**src/rtl/fx_mul_pipe.sv**
```systemverilog
// Pipelined signed fixed-point multiplier with round-half-up and saturation, valid/ready on both sides.
// Optional macro FX_MUL_SAT_FLAG_EN adds sat_flag (per result) and sat_sticky outputs.
module fx_mul_pipe #(
    parameter int WIDTH   = 32,
    parameter int QINT    = 15,
    parameter int QFRAC   = 16,
    parameter int LATENCY = 4
) (
    input  logic             clk,
    input  logic             rst_n,
    input  logic             valid_in,
    output logic             ready_out,
    input  logic [WIDTH-1:0] a,
    input  logic [WIDTH-1:0] b,
    output logic             valid_out,
    input  logic             ready_in,
    output logic [WIDTH-1:0] result
`ifdef FX_MUL_SAT_FLAG_EN
    ,
    output logic             sat_flag,
    output logic             sat_sticky
`endif
);

    if (LATENCY < 3) begin : g_bad_latency
        $error("fx_mul_pipe: LATENCY must be at least 3");
    end
    if ((1 + QINT + QFRAC) != WIDTH || QFRAC < 1) begin : g_bad_qformat
        $error("fx_mul_pipe: Q format must satisfy 1+QINT+QFRAC == WIDTH with QFRAC >= 1");
    end

    localparam logic signed [2*WIDTH:0] RND_C   = {{(2*WIDTH){1'b0}}, 1'b1} << (QFRAC - 1);
    localparam logic signed [2*WIDTH:0] SAT_MAX = {{(WIDTH+2){1'b0}}, {(WIDTH-1){1'b1}}};
    localparam logic signed [2*WIDTH:0] SAT_MIN = {{(WIDTH+2){1'b1}}, {(WIDTH-1){1'b0}}};

    // Product plus half an LSB, then arithmetic shift: rounds half-up toward +inf.
    function automatic logic signed [2*WIDTH:0] shift_rnd(input logic signed [2*WIDTH-1:0] p);
        logic signed [2*WIDTH:0] s;
        s = {p[2*WIDTH-1], p};
        s = s + RND_C;
        return s >>> QFRAC;
    endfunction

    function automatic logic signed [WIDTH-1:0] sat_val(input logic signed [2*WIDTH-1:0] p);
        logic signed [2*WIDTH:0] s;
        s = shift_rnd(p);
        if (s > SAT_MAX) begin
            return {1'b0, {(WIDTH-1){1'b1}}};
        end else if (s < SAT_MIN) begin
            return {1'b1, {(WIDTH-1){1'b0}}};
        end
        return s[WIDTH-1:0];
    endfunction

    function automatic logic clamps(input logic signed [2*WIDTH-1:0] p);
        logic signed [2*WIDTH:0] s;
        s = shift_rnd(p);
        return (s > SAT_MAX) || (s < SAT_MIN);
    endfunction

    logic [LATENCY-1:0]        v_q, v_d;
    logic [LATENCY-1:0]        en;
    logic signed [WIDTH-1:0]   a_q, a_d, b_q, b_d;
    logic signed [2*WIDTH-1:0] prod_q, prod_d;
    logic signed [WIDTH-1:0]   dly_q [2:LATENCY-1];
    logic signed [WIDTH-1:0]   dly_d [2:LATENCY-1];

    // A stage may load when it is empty or its successor is loading this edge.
    always_comb begin : flow_ctrl
        logic chain;
        chain = ready_in;
        en    = '0;
        for (int i = LATENCY - 1; i >= 0; i--) begin
            chain = !v_q[i] || chain;
            en[i] = chain;
        end
        v_d    = v_q;
        v_d[0] = en[0] ? valid_in : v_q[0];
        for (int i = 1; i < LATENCY; i++) begin
            if (en[i]) begin
                v_d[i] = v_q[i-1];
            end
        end
    end

    always_comb begin : datapath
        // stage 0: operand capture
        a_d = a_q;
        b_d = b_q;
        if (en[0] && valid_in) begin
            a_d = $signed(a);
            b_d = $signed(b);
        end
        // stage 1: full-width product
        prod_d = prod_q;
        if (en[1] && v_q[0]) begin
            prod_d = $signed({{WIDTH{a_q[WIDTH-1]}}, a_q}) * $signed({{WIDTH{b_q[WIDTH-1]}}, b_q});
        end
        // stage 2: round and saturate; stages 3.. are pure delay
        dly_d = dly_q;
        if (en[2] && v_q[1]) begin
            dly_d[2] = sat_val(prod_q);
        end
        for (int i = 3; i < LATENCY; i++) begin
            if (en[i] && v_q[i-1]) begin
                dly_d[i] = dly_q[i-1];
            end
        end
    end

    always_ff @(posedge clk or negedge rst_n) begin
        if (!rst_n) begin
            v_q    <= '0;
            a_q    <= '0;
            b_q    <= '0;
            prod_q <= '0;
            for (int i = 2; i < LATENCY; i++) begin
                dly_q[i] <= '0;
            end
        end else begin
            v_q    <= v_d;
            a_q    <= a_d;
            b_q    <= b_d;
            prod_q <= prod_d;
            for (int i = 2; i < LATENCY; i++) begin
                dly_q[i] <= dly_d[i];
            end
        end
    end

    assign ready_out = en[0];
    assign valid_out = v_q[LATENCY-1];
    assign result    = dly_q[LATENCY-1];

`ifdef FX_MUL_SAT_FLAG_EN
    logic sat_q [2:LATENCY-1];
    logic sat_d [2:LATENCY-1];
    logic sticky_q, sticky_d;

    // The clamp flag rides alongside the result through the delay stages.
    always_comb begin
        sat_d = sat_q;
        if (en[2] && v_q[1]) begin
            sat_d[2] = clamps(prod_q);
        end
        for (int i = 3; i < LATENCY; i++) begin
            if (en[i] && v_q[i-1]) begin
                sat_d[i] = sat_q[i-1];
            end
        end
        sticky_d = sticky_q || (valid_out && ready_in && sat_q[LATENCY-1]);
    end

    always_ff @(posedge clk or negedge rst_n) begin
        if (!rst_n) begin
            sticky_q <= 1'b0;
            for (int i = 2; i < LATENCY; i++) begin
                sat_q[i] <= 1'b0;
            end
        end else begin
            sticky_q <= sticky_d;
            for (int i = 2; i < LATENCY; i++) begin
                sat_q[i] <= sat_d[i];
            end
        end
    end

    assign sat_flag   = sat_q[LATENCY-1];
    assign sat_sticky = sticky_q;
`endif

endmodule

```
**config.mk**
```make
export PLATFORM = asap7
export DESIGN_NAME = fx_mul_pipe
export DESIGN_NICKNAME = d
export VERILOG_FILES = /design/src/rtl/fx_mul_pipe.sv
export SDC_FILE = /design/constraint.sdc
export NUM_CORES = 2
export LEC_CHECK = 0
export BUFFER_PORTS_ARGS = -buffer_cell BUFx4_ASAP7_75t_R
export CORE_AREA = 1 1 35.5 35.7
export CORNER = WC
export CTS_CLUSTER_SIZE = 40
export DETAILED_ROUTE_END_ITERATION = 10
export DIE_AREA = 0 0 36.5 36.7
export GPL_TIMING_DRIVEN = 0
export PLACE_DENSITY = 0.73
export SYNTH_ARGS = -nofsm -noshare
export SYNTH_HDL_FRONTEND = slang
export SYNTH_SLANG_ARGS = --single-unit
```
**constraint.sdc**
```tcl
# times in ps, capacitances in fF
create_clock -name clk -period 3960 [get_ports clk]
set_clock_uncertainty 5 [all_clocks]
set_input_delay 594 -clock clk [delete_from_list [all_inputs] [get_ports clk]]
set_output_delay 594 -clock clk [all_outputs]
set_load 10 [all_outputs]
```
==> results.sh <==
export IMPL_fin_hold_ws_ps=80.3
export IMPL_die_y_microns=36.7
export IMPL_wl_m3_mm=7.87
export IMPL_synth_distinct_cells=38
export IMPL_routed_via_density=6.86
export IMPL_die_w_microns=36.5
export IMPL_path_class="reg2reg"
export IMPL_fin_util=0.578
export IMPL_wl_m4_mm=3.17
export IMPL_ioPinCount=102
export IMPL_clockBufferDepth=2
export IMPL_core_area_sq_mm=0.00119
export IMPL_cp_end_kind="flop"
export IMPL_grt_overflow_total=0
export IMPL_cap_violations=0
export IMPL_n_antenna_cell=0
export IMPL_rsz0062_at_grt="false"
export IMPL_slew_headroom=0.112
export IMPL_ant_nets=0
export IMPL_start_kind="flop"
export IMPL_firstDrtPassIters=7
export IMPL_ctsHtreeMaxLevel=4
export IMPL_synthFlopType="DFFASRHQNx1"
export IMPL_floorplan_initialDensity=0.545
export IMPL_grt_max_degree=70
export IMPL_fmax_mhz=483
export IMPL_ctsHoldBuffers=0
export IMPL_crit_top_cell="FAx1"
export IMPL_dp_hpwl_mm=13.7
export IMPL_cts_tree="built"
export IMPL_status="completed"
export IMPL_syn_area_sq_um=649
export IMPL_synth_common_cells="INVx1 (1921), NOR2x1 (1036), FAx1 (1023)"
export IMPL_slew_viol_final=0
export IMPL_post_cts_resized=0
export IMPL_finalHoldViolCount=0
export IMPL_grtUsageTotal=0.147
export IMPL_m2Wirelength_mm=4.34
export IMPL_drtIter0Drc=1011
export IMPL_clock_sinks=181
export IMPL_place_inst=6637
export IMPL_path_max_fanout=10
export IMPL_period_minus_slack_ps=2070
export IMPL_synth_top_cell_area_share=0.322
export IMPL_setup_viol=0
export IMPL_required_ps=4073
export IMPL_numCtsBuffers=17
export IMPL_maxUsedRoutingLayer="M7"
export IMPL_syn2layout_area_growth_pct=6.10
export IMPL_fin_cells=6669
export IMPL_ys_seq_area_frac=0.106
export IMPL_synth_most_common_cell="INVx1"
export IMPL_drt_total_wl_mm=15.8
export IMPL_grt_pass1_vias=43788
export IMPL_worstMarginPinSlew_ps=284
export IMPL_synthCells=6024
export IMPL_ys_ff_latch=181
export IMPL_crit_arrival_ps=2183
export IMPL_grt_pass1_wl_mm=24.5
export IMPL_clkTransAtPathRegs_ps=23
export IMPL_insertion_delay_ps=130
export IMPL_routedWlPerCell_microns=2.37
export IMPL_dieArea_sq_mm=0.00134
export IMPL_cts_root_buf="BUFx8"
export IMPL_synthTopCellsByArea="FAx1 (32%), NOR2x1 (14%), INVx1 (13%), DFFASRHQNx1 (11%), XNOR2x2 (5.2%)"
export IMPL_finalSetupTns_ps=0
export IMPL_postCtsSetupBuffers=0
export IMPL_fin_crit_sh=0.523
export IMPL_async_flop_share=1.00
export IMPL_gp_congestion=0.658
export IMPL_vias=45734
export IMPL_ys_warn_count=1
export IMPL_final_layout_size_suffix_gt1_frac=0.226
export IMPL_slowest_stage="FAx1"
export IMPL_avgSynthCellArea_sq_um=0.108
export IMPL_rows=128
export IMPL_hp_class="reg2reg"
export IMPL_nFillCells=6438
export IMPL_yosys_area_top_type="FAx1"
export IMPL_final_nets=7426
export IMPL_critical_path_max_stage_delay_ps=204
export IMPL_portBuffers=101
export IMPL_drc=0
[metrics by stage]
| step | area [sq um] | worst slack [ps] |
|---|---|---|
| after floorplan | 656 | 2111 |
| after global placement | 676 | 1828 |
| after detailed placement | 679 | 1896 |
| after CTS | 688 | 1899 |
| after global routing | 688 | 1829 |
| final | 688 | 1890 |
[worst max-delay path: cells and delay by family (launching register included)]
kind                     cells  cell delay (ps)
adder cells (fa/ha/maj)     10             1008
buffers and inverters       12              610
AO/OA/AOI/OAI                6              240
AND/OR/NAND/NOR              2              111
flip-flops                   1               82
[cell usage in the layout (no fill, tap or decap), drive strengths merged, types with 31 or more instances in the layout]
cell       instances
INV             1925
TIEHI            181
OR3               74
XOR2             126
OR2              179
OA21             163
DFFASRHQN        181
NOR2            1036
AO21             119
MAJ              114
AND3              56
NAND2            175
BUF              490
FA              1023
AND2              99
OR4               31
XNOR2            210
OAI21             50
[routing by layer]
| metal | vias up | GRT usage |
|---|---|---|
| M5 | 29 | 0.0255 |
| M6 | 2 | 0.00142 |
| M7 | - | 0 |
| M4 | 353 | 0.0732 |
| M2 | 26140 | 0.321 |
| M1 | 15058 | - |
| M3 | 4152 | 0.299 |
[cells by family (layout without fill, tap and decap cells)]
logic type | count (synthesis) | in the layout | share of synthesized area
AO/OA/AOI/OAI | 410 | 410 | 0.0677
flip-flops | 181 | 181 | 0.106
adder cells (fa/ha/maj) | 1137 | 1137 | 0.345
other | 1 | 181 | 0.0000674
buffers and inverters | 2281 | 2425 | 0.170
AND/OR/NAND/NOR | 1678 | 1678 | 0.228
XOR/XNOR | 336 | 336 | 0.0831
[path summary, 6_finish.rpt]
kind / startpoint / endpoint / slack, ps / cells past startpoint
worst max-delay path: a_q[31] / prod_q[59] / 1890 / 30
worst min-delay path: v_q[2] / v_q[3] / 80 / 1
worst max register to register: a_q[31] / prod_q[59] / 1890 / 30
worst min register to register: v_q[2] / v_q[3] / 80 / 1
max in group asynchronous: rst_n / b_q[31] / 3317 / 3
min in group asynchronous: rst_n / prod_q[61] / 459 / 1
[state kept, by name (all words and copies together) (netlist names)]
signal / flops
prod_q: 49
a_q: 32
b_q: 32
dly_q: 32
result: 32
v_q: 4
[cell type report]
cell class | count | area (sq um) | share of cell area
Timing Repair Buffer | 112 | 12.9 | 0.0188
Tap cell | 321 | 9.36 | 0.0136
Clock buffer | 18 | 5.48 | 0.00797
Inverter | 1921 | 84.0 | 0.122
Multi-Input combinational cell | 3561 | 470 | 0.682
Sequential cell | 181 | 68.6 | 0.0997
Clock inverter | 14 | 3.91 | 0.00568
Buffer | 360 | 26.3 | 0.0382
Tie cell | 181 | 7.92 | 0.0115
Power is left out: the tool's default activity adds up to more than one toggle a clock period on the data nets, which glitch-free logic cannot reach.
